<file path="config.mk">
export PLATFORM = ihp-sg13g2
export DESIGN_NAME = psum_collector
export DESIGN_NICKNAME = d
export VERILOG_FILES = /design/src/rtl/PECfg.sv /design/src/rtl/psum_fifo.sv /design/src/rtl/psum_collector.sv
export SDC_FILE = /design/constraint.sdc
export NUM_CORES = 1
export LEC_CHECK = 0
export ABC_CLOCK_PERIOD_IN_PS = 1830
export BUFFER_PORTS_ARGS = -buffer_cell sg13g2_buf_2
export CAP_MARGIN = 0
export CELL_PAD_IN_SITES_DETAIL_PLACEMENT = 0
export CELL_PAD_IN_SITES_GLOBAL_PLACEMENT = 1
export CORE_MARGIN = 17
export CORE_UTILIZATION = 50
export CTS_BUF_LIST = sg13g2_buf_8
export DETAILED_ROUTE_END_ITERATION = 10
export PLACE_DENSITY = 0.8
export SYNTH_ARGS = -nofsm -noshare
export SYNTH_HDL_FRONTEND = slang
export SYNTH_SLANG_ARGS = --single-unit
</file>
<file path="constraint.sdc">
create_clock -name i_clk -period 1.83 [get_ports i_clk]
set_input_delay 0.183 -clock i_clk [delete_from_list [all_inputs] [get_ports i_clk]]
set_output_delay 0.183 -clock i_clk [all_outputs]
set_load 0.05 [all_outputs]
</file>
<file path="src/rtl/PECfg.sv">
// Shared PE configuration: partial-sum width and the psum collector state type.
package PECfg;

  localparam int DWd = 16;

  typedef enum logic [1:0] {
    IDLE    = 2'd0,
    COLLECT = 2'd1,
    FLUSH   = 2'd2
  } PsumColState_t;

endpackage

</file>
<file path="src/rtl/psum_fifo.sv">
// Synchronous FIFO with power-of-2 depth, wrapping pointers and an occupancy count.
module psum_fifo #(
  parameter int W     = 17,
  parameter int Depth = 4
) (
  input  logic                   clk,
  input  logic                   rst_n,
  input  logic                   push,
  input  logic                   pop,
  input  logic [W-1:0]           wdata,
  output logic [W-1:0]           rdata,
  output logic [$clog2(Depth):0] count,
  output logic                   empty,
  output logic                   full
);

  localparam int AW = $clog2(Depth);

  logic [W-1:0]  mem [Depth];
  logic [AW-1:0] wr_ptr;
  logic [AW-1:0] rd_ptr;
  logic          do_push;
  logic          do_pop;

  assign empty   = (count == '0);
  assign full    = (count == (AW+1)'(Depth));
  assign do_pop  = pop && !empty;
  // A full FIFO still accepts a write when the head leaves in the same cycle.
  assign do_push = push && (!full || do_pop);
  assign rdata   = mem[rd_ptr];

  // Pointers wrap naturally because Depth is a power of 2.
  always_ff @(posedge clk) begin
    if (!rst_n) begin
      wr_ptr <= '0;
      rd_ptr <= '0;
      count  <= '0;
    end else begin
      if (do_push) wr_ptr <= wr_ptr + AW'(1);
      if (do_pop)  rd_ptr <= rd_ptr + AW'(1);
      count <= count + (AW+1)'(do_push) - (AW+1)'(do_pop);
    end
  end

  // NOTE: storage is not reset; entries are only visible through count, so
  // leaving the array out of reset keeps it a plain RAM without a clear path.
  always_ff @(posedge clk) begin
    if (do_push) mem[wr_ptr] <= wdata;
  end

endmodule

</file>
<file path="src/rtl/psum_collector.sv">
// Collects one output row of PE partial sums into a small FIFO and streams it
// downstream with a last tag, requesting a stall before the FIFO overflows.
module psum_collector #(
  parameter int DWd   = PECfg::DWd,
  parameter int Depth = 4,
  parameter int CntWd = 8
) (
  input  logic                  i_clk,
  input  logic                  i_rst_n,
  input  logic                  i_start,
  input  logic [CntWd-1:0]      i_row_len,
  input  logic                  i_psum_valid,
  input  logic signed [DWd-1:0] i_psum,
  output logic                  o_stall_req,
  output logic                  o_dval,
  input  logic                  i_drdy,
  output logic signed [DWd-1:0] o_data,
  output logic                  o_last,
  output logic                  o_busy,
  output logic                  o_done,
  output logic                  o_ovf
);

  import PECfg::*;

  localparam int CW = $clog2(Depth) + 1;

  PsumColState_t    state;
  PsumColState_t    state_next;
  logic [CntWd-1:0] remaining;
  logic [CntWd-1:0] remaining_next;
  logic             ovf_q;
  logic             drop;
  logic             row_done;
  logic             push;
  logic             pop;
  logic             fifo_empty;
  logic             fifo_full;
  logic [CW-1:0]    fifo_count;
  logic [DWd:0]     fifo_wdata;
  logic [DWd:0]     fifo_rdata;

  psum_fifo #(
    .W     (DWd + 1),
    .Depth (Depth)
  ) u_fifo (
    .clk   (i_clk),
    .rst_n (i_rst_n),
    .push  (push),
    .pop   (pop),
    .wdata (fifo_wdata),
    .rdata (fifo_rdata),
    .count (fifo_count),
    .empty (fifo_empty),
    .full  (fifo_full)
  );

  assign pop        = o_dval && i_drdy;
  assign fifo_wdata = {remaining == CntWd'(1), i_psum};

  // NOTE: every output of this block gets a default first, so no path leaves
  // a variable unassigned and no latch is inferred.
  always_comb begin
    state_next     = state;
    remaining_next = remaining;
    push           = 1'b0;
    drop           = 1'b0;
    row_done       = 1'b0;
    case (state)
      IDLE: begin
        if (i_start) begin
          remaining_next = i_row_len;
          state_next     = (i_row_len == '0) ? FLUSH : COLLECT;
        end
      end
      COLLECT: begin
        if (i_psum_valid) begin
          if (!fifo_full || pop) begin
            push           = 1'b1;
            remaining_next = remaining - CntWd'(1);
            if (remaining == CntWd'(1)) state_next = FLUSH;
          end else begin
            drop = 1'b1;
          end
        end
      end
      FLUSH: begin
        if (fifo_empty) begin
          row_done   = 1'b1;
          state_next = IDLE;
        end
      end
      default: state_next = IDLE;
    endcase
  end

  // NOTE: state registers use non-blocking assignments so every flop samples
  // the values from before the edge, independent of statement order.
  always_ff @(posedge i_clk) begin
    if (!i_rst_n) begin
      state     <= IDLE;
      remaining <= '0;
      ovf_q     <= 1'b0;
    end else begin
      state     <= state_next;
      remaining <= remaining_next;
      ovf_q     <= ovf_q | drop;
    end
  end

  // Outputs are gated by reset so they read zero even before the first edge.
  assign o_dval      = i_rst_n && !fifo_empty;
  assign o_data      = o_dval ? fifo_rdata[DWd-1:0] : '0;
  assign o_last      = o_dval && fifo_rdata[DWd];
  assign o_busy      = i_rst_n && (state != IDLE);
  assign o_done      = i_rst_n && row_done;
  assign o_ovf       = i_rst_n && ovf_q;
  assign o_stall_req = i_rst_n && (state == COLLECT) &&
                       (fifo_count >= CW'(Depth - 1));

endmodule

</file>
==> results of run 1 <==
## layout by cell type, fill, tap and decap left out
cell type | synthesis | final
a22oi_1 | 2 | 2
a21oi_1 | 17 | 17
or3_1 | 1 | 1
nand3_1 | 5 | 5
buf_1 | 8 | 19
nor3_1 | 4 | 4
nor2_1 | 16 | 16
or4_1 | 1 | 1
or2_1 | 4 | 4
xnor2_1 | 2 | 2
nand3b_1 | 3 | 3
a221oi_1 | 1 | 1
nand2b_1 | 8 | 8
o21ai_1 | 22 | 22
mux4_1 | 17 | 17
nor2b_2 | 1 | 1
nand2_1 | 20 | 19
and2_1 | 7 | 7
dfrbpq_1 | 88 | 88
tiehi | 1 | 88
nor4_1 | 4 | 4
buf_8 | 6 | 18
a21o_1 | 1 | 1
inv_1 | 10 | 18
nand4_1 | 7 | 7
and4_1 | 1 | 1
xor2_1 | 2 | 2
mux2_1 | 67 | 67
nor2b_1 | 19 | 19
buf_2 | 8 | 54
nand2_2 | 1 | 2
## registers in the layout, indices dropped and copies added (netlist names), named ones only
| signal | cells |
|---|---|
| u_fifo.wr_ptr | 2 |
| ovf_q | 1 |
| state | 2 |
| u_fifo.count | 3 |
| u_fifo.mem | 68 |
| remaining | 8 |
| u_fifo.rd_ptr | 2 |
## path summary, 6_finish.rpt
kind / depth (start not counted) / to / start / slack (ns)
hold / removal: 3 / state[0] / i_start / 0.15
setup reg to reg: 5 / u_fifo.mem[1][7] / state[0] / 0.34
setup / recovery: 4 / o_data[2] / flip-flop / 0.29
hold reg to reg: 2 / u_fifo.mem[1][16] / u_fifo.mem[1][16] / 0.28
## through the flow
stage                     total power, mW  setup WS [ns]  area (µm²)  hold slack, ns  cells
after floorplan                     3.544         0.5097        8658          0.2619    449
after global placement              3.646         0.3922        8891          0.2740    493
after detailed placement            3.656         0.3296        8891          0.2791    493
after CTS                           4.855         0.1510        9335          0.1409    518
after global routing                5.014         0.1672        9339          0.1361    518
final                               4.824         0.2865        9339          0.1502    518
## cell usage after synthesis, drive strengths merged
master / count
and2: 7
inv: 10
a22oi: 2
a21o: 1
xnor2: 2
nand2b: 8
or2: 4
nor2: 16
nor2b: 20
a21oi: 17
or4: 1
buf: 30
xor2: 2
mux4: 17
o21ai: 22
dfrbpq: 88
nand3: 5
mux2: 67
and4: 1
nor3: 4
a221oi: 1
nand2: 21
nand4: 7
nand3b: 3
or3: 1
nor4: 4
tiehi: 1
## logic make-up after synthesis
group	count (synthesis)
AO/OA/AOI/OAI	43
flip-flops	88
buffers and inverters	40
multiplexers	84
AND/OR/NAND/NOR	102
XOR/XNOR	4
other	1
## final cells by class
| class | count | area (µm²) | area share (%) |
|---|---|---|---|
| flip-flops and latches | 88 | 4311 | 46.16 |
| multi-input cells | 233 | 3239 | 34.68 |
| repair buffers | 74 | 651.4 | 6.975 |
| tie cells | 88 | 638.7 | 6.839 |
| clock buffers | 17 | 401.0 | 4.294 |
| inverters | 10 | 54.43 | 0.5829 |
| clock inverters | 8 | 43.55 | 0.4663 |
## critical path: stages (launching register included)
cell      delay (ns)
dfrbpq_1        0.44
buf_2           0.23
mux4_1          0.25
nor2b_1         0.08
buf_2           0.13
## where the power goes
group          total (mW)  switching (mW)  internal (mW)
Combinational       0.547           0.199          0.348
Sequential           3.09           0.107           2.98
Clock                1.19           0.496          0.689
Total                4.82           0.802           4.02
## routing by layer
layer   wire (µm)  track usage [%]  vias to the layer above
Metal2       6944            17.68                     1269
Metal4        108          0.07015                        0
Metal5          0                0                        -
Metal1          -                -                     1585
Metal3       5419            10.57                       20
==> flow_metrics.tcl, run 1 <==
set metrics [dict create \
    min_period_over_period_pct 84.35 \
    fanout_violations 1 \
    grt_max_degree 17 \
    cts_tree "done" \
    synth_top_area_cell "dfrbpq_1" \
    io-pin-count 51 \
    min_period_ns 1.544 \
    hold_violations 0 \
    synth-seq-area-share_pct 53.71 \
    start_kind "flip-flop" \
    antennaDiodeCount 0 \
    violations "fanout limit" \
    path_class "flip-flop to output pin" \
    port-buffer-count 50 \
    viasPerCell 5.548 \
    grt_first_pass_wirelength_um 20280 \
    grt_pass1_vias 3130 \
    grt_antenna_before_repair 0 \
    hold_buffers 0 \
    synth_xor_area_share_pct 0.7233 \
    drt_iter0_markers 141 \
    fin_util_pct 59.30 \
    required_ns 1.65 \
    cp.arrival_ns 1.36 \
    tightest_slew_ns 0.4211 \
    core_area_mm2 0.01575 \
    status "finished, violations left" \
    die_area_mm2 0.02583 \
    setup_tns_ns 0 \
    drc 0 \
    ant_nets 0 \
    synth_seq_cells 88 \
    insertion_delay_ns 0.22 \
    total_leakage_power_nw 447.9 \
    grt_use_total_pct 6.870 \
    clk_path_buf_depth 2 \
    cp_max_fo 8 \
    synth_compound_area_share_pct 5.017 \
    synth.distinct_cells 33 \
    gp_congestion 0.4981 \
    start_util_pct 50.97 \
    muxShareOfSynthArea_pct 23.21 \
    overflow 0 \
    hp-class "input pin to flip-flop" \
    end_kind "output pin" \
    vdd_drop_max_mv 9.498 \
    ctsResizeCount 0 \
    numCtsBuffers 17 \
    cts_max_level 4 \
    vias 2874 \
    die_y_um 160.7 \
    p_per_area_mw_per_mm2 516.6 \
    synth_area_leaders "dfrbpq_1 (54%), mux2_1 (15%), mux4_1 (8.1%)" \
    syn-mean-instance-area_um2 22.17 \
    finalSetupViolCount 0 \
    worst_clock_skew_ns 0.002577 \
    drive_gt1_share_pct 14.48 \
    relSlewSlack_pct 83.20 \
    synth_top_cell_area_share_pct 53.71 \
    synth-simple-area-share_pct 11.35 \
    cts_sinks 88 \
    nNetsFinal 541 \
    wl_per_cell_um 24.08 \
    syn_area_mm2 0.008027 \
    syn_inst 362 \
    firstDrtPassIters 4 \
    synth_comb_area_leader "multiplexers" \
    dp_hpwl_um 9331 \
    wirelength_um 12470 \
    die_x_um 160.7 \
    max_cap_violations 0 \
    fmax_ghz 0.6479 \
    slew_violations 0 \
    tapCellCount 0 \
    fill_cells 831 \
    yosysWarnings 1 \
    cts_root_buf "buf_8" \
    rsz0062_at_grt "no" \
    cts_setup_buffers 0 \
    syn2layout_area_growth_pct 16.34 \
    std_cell_rows 33 \
    clkTransAtPathRegs_ns 0.03 \
]
Power figures use the tool's default switching activity.
==> run 2: changes to the inputs <==
--- a/config.mk
+++ b/config.mk
@@ -5,16 +5,16 @@
 export SDC_FILE = /design/constraint.sdc
 export NUM_CORES = 1
 export LEC_CHECK = 0
-export ABC_CLOCK_PERIOD_IN_PS = 1830
+export ABC_CLOCK_PERIOD_IN_PS = 1300
 export BUFFER_PORTS_ARGS = -buffer_cell sg13g2_buf_2
 export CAP_MARGIN = 0
 export CELL_PAD_IN_SITES_DETAIL_PLACEMENT = 0
 export CELL_PAD_IN_SITES_GLOBAL_PLACEMENT = 1
 export CORE_MARGIN = 17
-export CORE_UTILIZATION = 50
+export CORE_UTILIZATION = 45
 export CTS_BUF_LIST = sg13g2_buf_8
 export DETAILED_ROUTE_END_ITERATION = 10
-export PLACE_DENSITY = 0.8
+export PLACE_DENSITY = 0.76
 export SYNTH_ARGS = -nofsm -noshare
 export SYNTH_HDL_FRONTEND = slang
 export SYNTH_SLANG_ARGS = --single-unit
==> constraint.sdc (replaced) <==
create_clock -name i_clk -period 1.3 [get_ports i_clk]
set_input_delay 0.13 -clock i_clk [delete_from_list [all_inputs] [get_ports i_clk]]
set_output_delay 0.13 -clock i_clk [all_outputs]
set_load 0.05 [all_outputs]
==> run 2 against run 1 <==
The run still ends with fanout limit unresolved. Clock skew is 0.0018 ns higher. Combinational power increased by 48%. First-iteration DRC count down 24%. Worst hold slack lost 0.040 ns. Largest power group unchanged.
==> flow_metrics.tcl, run 2 (synthesized netlist as in run 1, its figures left out) <==
set metrics [dict create \
    grtUsagemetal3_pct 10.66 \
    grt_use_total_pct 6.527 \
    tapCellCount 0 \
    dp_hpwl_um 9814 \
    grt_max_degree 17 \
    max_stage_delay_ns 0.26 \
    holdWs_ns 0.1097 \
    setup_slack_ns 0.08375 \
    rrSetupSlack_ns 0.12 \
    cts_max_level 4 \
    largest_register_ffs 68 \
    wirelength_um 12910 \
    end_kind "output pin" \
    reg2reg_depth 6 \
    largestRegisters "u_fifo.mem (68), remaining (8), u_fifo.count (3)" \
    power_mw 6.793 \
    place_ws_ns 0.01498 \
    final_common_cell "tiehi" \
    drive_gt1_share_pct 18.18 \
    holdPathStages 3 \
    final_cells 539 \
    wl_per_cell_um 23.95 \
    hold_buffers 0 \
    crit_slowest_cell "dfrbpq_2" \
    cp_max_fo 6 \
    syn2layout_area_growth_pct 20.98 \
    die_y_um 167.6 \
    drt_iter0_markers 107 \
    violations "fanout limit" \
    grt_pass1_vias 3208 \
    grt_first_pass_wirelength_um 20660 \
    hp-class "input pin to flip-flop" \
    min_period_ns 1.216 \
    die_area_mm2 0.02807 \
    cts_sinks 88 \
    ant_nets 0 \
    required_ns 1.17 \
    io-pin-count 51 \
    overflow 0 \
    std_cell_rows 34 \
    p_per_area_mw_per_mm2 699.6 \
    path_class "flip-flop to output pin" \
    hold_path_startpoint "i_start" \
    drc 0 \
    dp.cells 507 \
    final_cell_mix "tiehi (88), dfrbpq_1 (85), mux2_1 (67)" \
    antennaDiodeCount 0 \
    tightest_slew_ns 0.2887 \
    vias 2910 \
    crit_chain "buf_4, mux4_1, nor2b_1, buf_2" \
    numCtsBuffers 17 \
    cp.buffers_inverters 2 \
    cp_top_family "buffers and inverters" \
    port-buffer-count 50 \
    rsz0062_at_grt "yes" \
    hold_violations 0 \
    relSlewSlack_pct 88.49 \
    cts_tree "done" \
    firstDrtPassIters 4 \
    setup_tns_ns 0 \
    min_period_over_period_pct 93.56 \
    min_to "state[0]" \
    worst_clock_skew_ns 0.004396 \
    insertion_delay_ns 0.23 \
    cp.arrival_ns 1.09 \
    busiest_layer "Metal2" \
    timing.rr.start "state[0]" \
    top_register "u_fifo.mem" \
    start_util_pct 46.97 \
    vdd_drop_max_mv 6.769 \
    core_area_mm2 0.01709 \
    slew_violations 0 \
    nNetsFinal 562 \
    cts_root_buf "buf_8" \
    grt_antenna_before_repair 0 \
    use_metal4_pct 0 \
    die_x_um 167.6 \
    finalSetupViolCount 0 \
    max_cap_violations 0 \
    clk_path_buf_depth 2 \
    start_kind "flip-flop" \
    clkTransAtPathRegs_ns 0.03 \
    rr_endpoint "u_fifo.count[2]" \
    gp_congestion 0.5137 \
    fanout_violations 1 \
    fmax_ghz 0.8222 \
    status "finished, violations left" \
    total_leakage_power_nw 517.8 \
    use_metal2_pct 16.06 \
    viasPerCell 5.399 \
]
run 2: cell count changes in the layout (fill, tap and decap cells not counted), sizes merged:
cell,before,now
buf,91,112
run 2: worst max-delay path by stage:
stage / start / endpoint / slack, ns / cells past startpoint
floorplan: flip-flop / o_data[10] / 0.03 / 4
global placement: state[0] / remaining[1] / 0.02 / 8
detailed placement: state[0] / remaining[1] / 0.01 / 8
CTS: flip-flop / o_data[15] / 0.004 / 4
global route: u_fifo.count[2] / o_data[0] / -0.02 / 6
finish: flip-flop / o_data[3] / 0.08 / 4
run 2: worst register-to-register path, stage delays in order, from the launching register on:
cell and delay (ns):
dfrbpq_1 0.18, buf_1 0.13, nand3b_1 0.24, nor2_1 0.22, nand2_1 0.12, o21ai_1 0.11, nor3_1 0.05
run 2: metrics by stage:
| step | area, µm² | util (%) |
|---|---|---|
| floorplan | 8658 | - |
| global placement | 9137 | 53.47 |
| detailed placement | 9137 | 53.47 |
| CTS | 9596 | 56.16 |
| global route | 9711 | 56.83 |
| finish | 9711 | 56.83 |
run 2: final cells by class:
cell class / instances / area [µm²]
Tie cell: 88 / 638.7
Inverter: 10 / 56.25
Clock inverter: 8 / 43.55
Fill cell: 907 / 7377
Timing Repair Buffer: 95 / 1007
Multi-Input combinational cell: 233 / 3248
Clock buffer: 17 / 401.0
Sequential cell: 88 / 4316
run 2: power by group:
group          internal, mW  total (mW)  switching (mW)
registers              4.20        4.34           0.135
logic                 0.516       0.808           0.292
clock network         0.970        1.65           0.678
run 2: what timing repair did:
item	4_1_cts	5_1_grt
setup buffers	1	6
pin swaps	0	3
gates cloned	0	0
resized for setup	3	16
setup endpoints to repair	17	25
run 2: routing by layer:
metal   wire [µm]  up-vias
Metal5          0        -
Metal3       5673       21
Metal1          -     1630
Metal2       7176     1259
Metal4         59        0
==> run 3: changes to the inputs <==
--- a/config.mk
+++ b/config.mk
@@ -5,16 +5,16 @@
 export SDC_FILE = /design/constraint.sdc
 export NUM_CORES = 1
 export LEC_CHECK = 0
-export ABC_CLOCK_PERIOD_IN_PS = 1300
+export ABC_CLOCK_PERIOD_IN_PS = 1220
 export BUFFER_PORTS_ARGS = -buffer_cell sg13g2_buf_2
 export CAP_MARGIN = 0
 export CELL_PAD_IN_SITES_DETAIL_PLACEMENT = 0
 export CELL_PAD_IN_SITES_GLOBAL_PLACEMENT = 1
 export CORE_MARGIN = 17
-export CORE_UTILIZATION = 45
+export CORE_UTILIZATION = 50
 export CTS_BUF_LIST = sg13g2_buf_8
 export DETAILED_ROUTE_END_ITERATION = 10
-export PLACE_DENSITY = 0.76
+export PLACE_DENSITY = 0.8
 export SYNTH_ARGS = -nofsm -noshare
 export SYNTH_HDL_FRONTEND = slang
 export SYNTH_SLANG_ARGS = --single-unit
==> constraint.sdc (replaced) <==
create_clock -name i_clk -period 1.22 [get_ports i_clk]
set_input_delay 0.061 -clock i_clk [delete_from_list [all_inputs] [get_ports i_clk]]
set_output_delay 0.061 -clock i_clk [all_outputs]
set_load 0.05 [all_outputs]
==> run 3 against run 2 <==
The flow still finishes with violations (fanout limit). Clock-buffer cell count unchanged. Combinational power increased by 8.0%. First-iteration DRC count increased by 30%. Clock power increased by 6%. Global-route usage increased by 0.41 points. Highest routed layer unchanged. Core utilization increased by 5.6 points. Clock skew decreased by 0.00063 ns.
==> flow_metrics.tcl, run 3 (synthesized netlist as in run 1, its figures left out) <==
set metrics [dict create \
    path_class "flip-flop to output pin" \
    tapCellCount 0 \
    drc 0 \
    overflow 0 \
    relSlewSlack_pct 88.43 \
    tightest_slew_ns 0.2900 \
    place_ws_ns 0.01993 \
    ant_nets 0 \
    total_leakage_power_nw 434.3 \
    core_area_mm2 0.01575 \
    finalSetupViolCount 0 \
    violations "fanout limit" \
    wl_per_cell_um 23.17 \
    end_kind "output pin" \
    clk_path_buf_depth 2 \
    wirelength_um 12560 \
    final_cell_mix "tiehi (88), dfrbpq_1 (85), mux2_1 (67)" \
    io-pin-count 51 \
    pwr-share-seq_pct 63.9 \
    die_area_mm2 0.02583 \
    setup_tns_ns 0 \
    cts_root_buf "buf_8" \
    min_period_ns 1.131 \
    cts_tree "done" \
    grt_antenna_before_repair 0 \
    viasPerCell 5.362 \
    insertion_delay_ns 0.22 \
    rsz0062_at_grt "yes" \
    rrSetupSlack_ns 0.11 \
    vdd_drop_max_mv 33.76 \
    required_ns 1.16 \
    dp_hpwl_um 9702 \
    grt_use_total_pct 6.939 \
    top_register "u_fifo.mem" \
    hold_buffers 0 \
    max_cap_violations 0 \
    switchingPower_mw 1.177 \
    firstDrtPassIters 4 \
    nNetsFinal 565 \
    cp.arrival_ns 1.07 \
    min_period_over_period_pct 92.68 \
    clkPwrFrac_pct 24.1 \
    start_util_pct 50.97 \
    gp_congestion 0.4924 \
    pwr-share-comb_pct 12.0 \
    intPower_mw 6.076 \
    clkTransAtPathRegs_ns 0.03 \
    port-buffer-count 50 \
    slew_violations 0 \
    drt_iter0_markers 139 \
    status "finished, violations left" \
    worst_clock_skew_ns 0.003770 \
    syn2layout_area_growth_pct 22.54 \
    timing.rr.start "remaining[0]" \
    die_x_um 160.7 \
    numCtsBuffers 17 \
    hp-class "input pin to flip-flop" \
    start_kind "flip-flop" \
    vias 2906 \
    rr_endpoint "state[1]" \
    largest_register_ffs 68 \
    largestRegisters "u_fifo.mem (68), remaining (8), u_fifo.count (3)" \
    switching_share_pct 16.23 \
    die_y_um 160.7 \
    cp_max_fo 6 \
    reg2reg_depth 7 \
    hold_violations 0 \
    cts_sinks 88 \
    setup_slack_ns 0.08930 \
    antennaDiodeCount 0 \
    fanout_violations 1 \
    p_per_area_mw_per_mm2 737.4 \
    std_cell_rows 33 \
    cts_max_level 4 \
    crit_end "o_data[7]" \
    fmax_ghz 0.8844 \
    final_common_cell "tiehi" \
    grt_pass1_vias 3217 \
    drive_gt1_share_pct 18.45 \
    grt_max_degree 17 \
    grt_first_pass_wirelength_um 20610 \
]
-- run 3: worst min-delay path by stage --
| stage | from | endpoint | slack [ns] | cells past startpoint |
|---|---|---|---|---|
| CTS | i_start | state[0] | 0.03 | 3 |
| detailed placement | i_start | state[0] | 0.27 | 3 |
| global placement | i_start | state[0] | 0.27 | 3 |
| floorplan | i_start | state[0] | 0.17 | 2 |
| finish | i_start | state[0] | 0.04 | 3 |
| global route | i_start | state[0] | 0.03 | 3 |
-- run 3: routing by layer --
metal   global-route usage, %  wire (µm)  up-vias
Metal1                      -          -     1633
Metal2                  18.01       7076     1254
Metal3                  10.61       5381       19
Metal4                      0        101        0
Metal5                      0          0        -
-- run 3: critical path, cell delays in order, from the launching register on --
cell      delay [ns]
dfrbpq_2        0.24
buf_4           0.18
mux4_1          0.24
nor2b_1         0.08
buf_4           0.10
-- run 3: cell type report --
cell class                      instances  area [µm²]
Tie cell                               88       638.7
Multi-Input combinational cell        233        3251
Clock buffer                           17       401.0
Fill cell                             775        5911
Clock inverter                          8       43.55
Inverter                               10       56.25
Sequential cell                        88        4316
Timing Repair Buffer                   98        1129
-- run 3: repair_timing --
item | 4_1_cts | 5_1_grt
setup buffers | 1 | 4
resized for setup | 16 | 27
endpoints found under the setup margin | 18 | 79
pin swaps | 0 | 4
-- run 3: metrics by stage --
stage	instances	hold WS, ns	utilization, %	power (mW)	area [µm²]
2_1_floorplan	449	0.1743	-	5.316	8658
3_3_place_gp	512	0.2698	58.03	5.486	9137
3_5_place_dp	512	0.2708	58.03	5.514	9137
4_1_cts	538	0.02968	61.42	7.285	9673
5_1_grt	542	0.03049	62.46	7.532	9836
6_report	542	0.03754	62.46	7.253	9836
-- run 3: power groups by stage --
| stage | registers (mW) | logic, mW | clock network (mW) |
|---|---|---|---|
| 6_report | 4.63 | 0.873 | 1.75 |
| 3_3_place_gp | 4.66 | 0.827 | 0 |
| 2_1_floorplan | 4.60 | 0.711 | 0 |
| 4_1_cts | 4.64 | 0.853 | 1.80 |
| 5_1_grt | 4.67 | 0.953 | 1.91 |
| 3_5_place_dp | 4.67 | 0.841 | 0 |
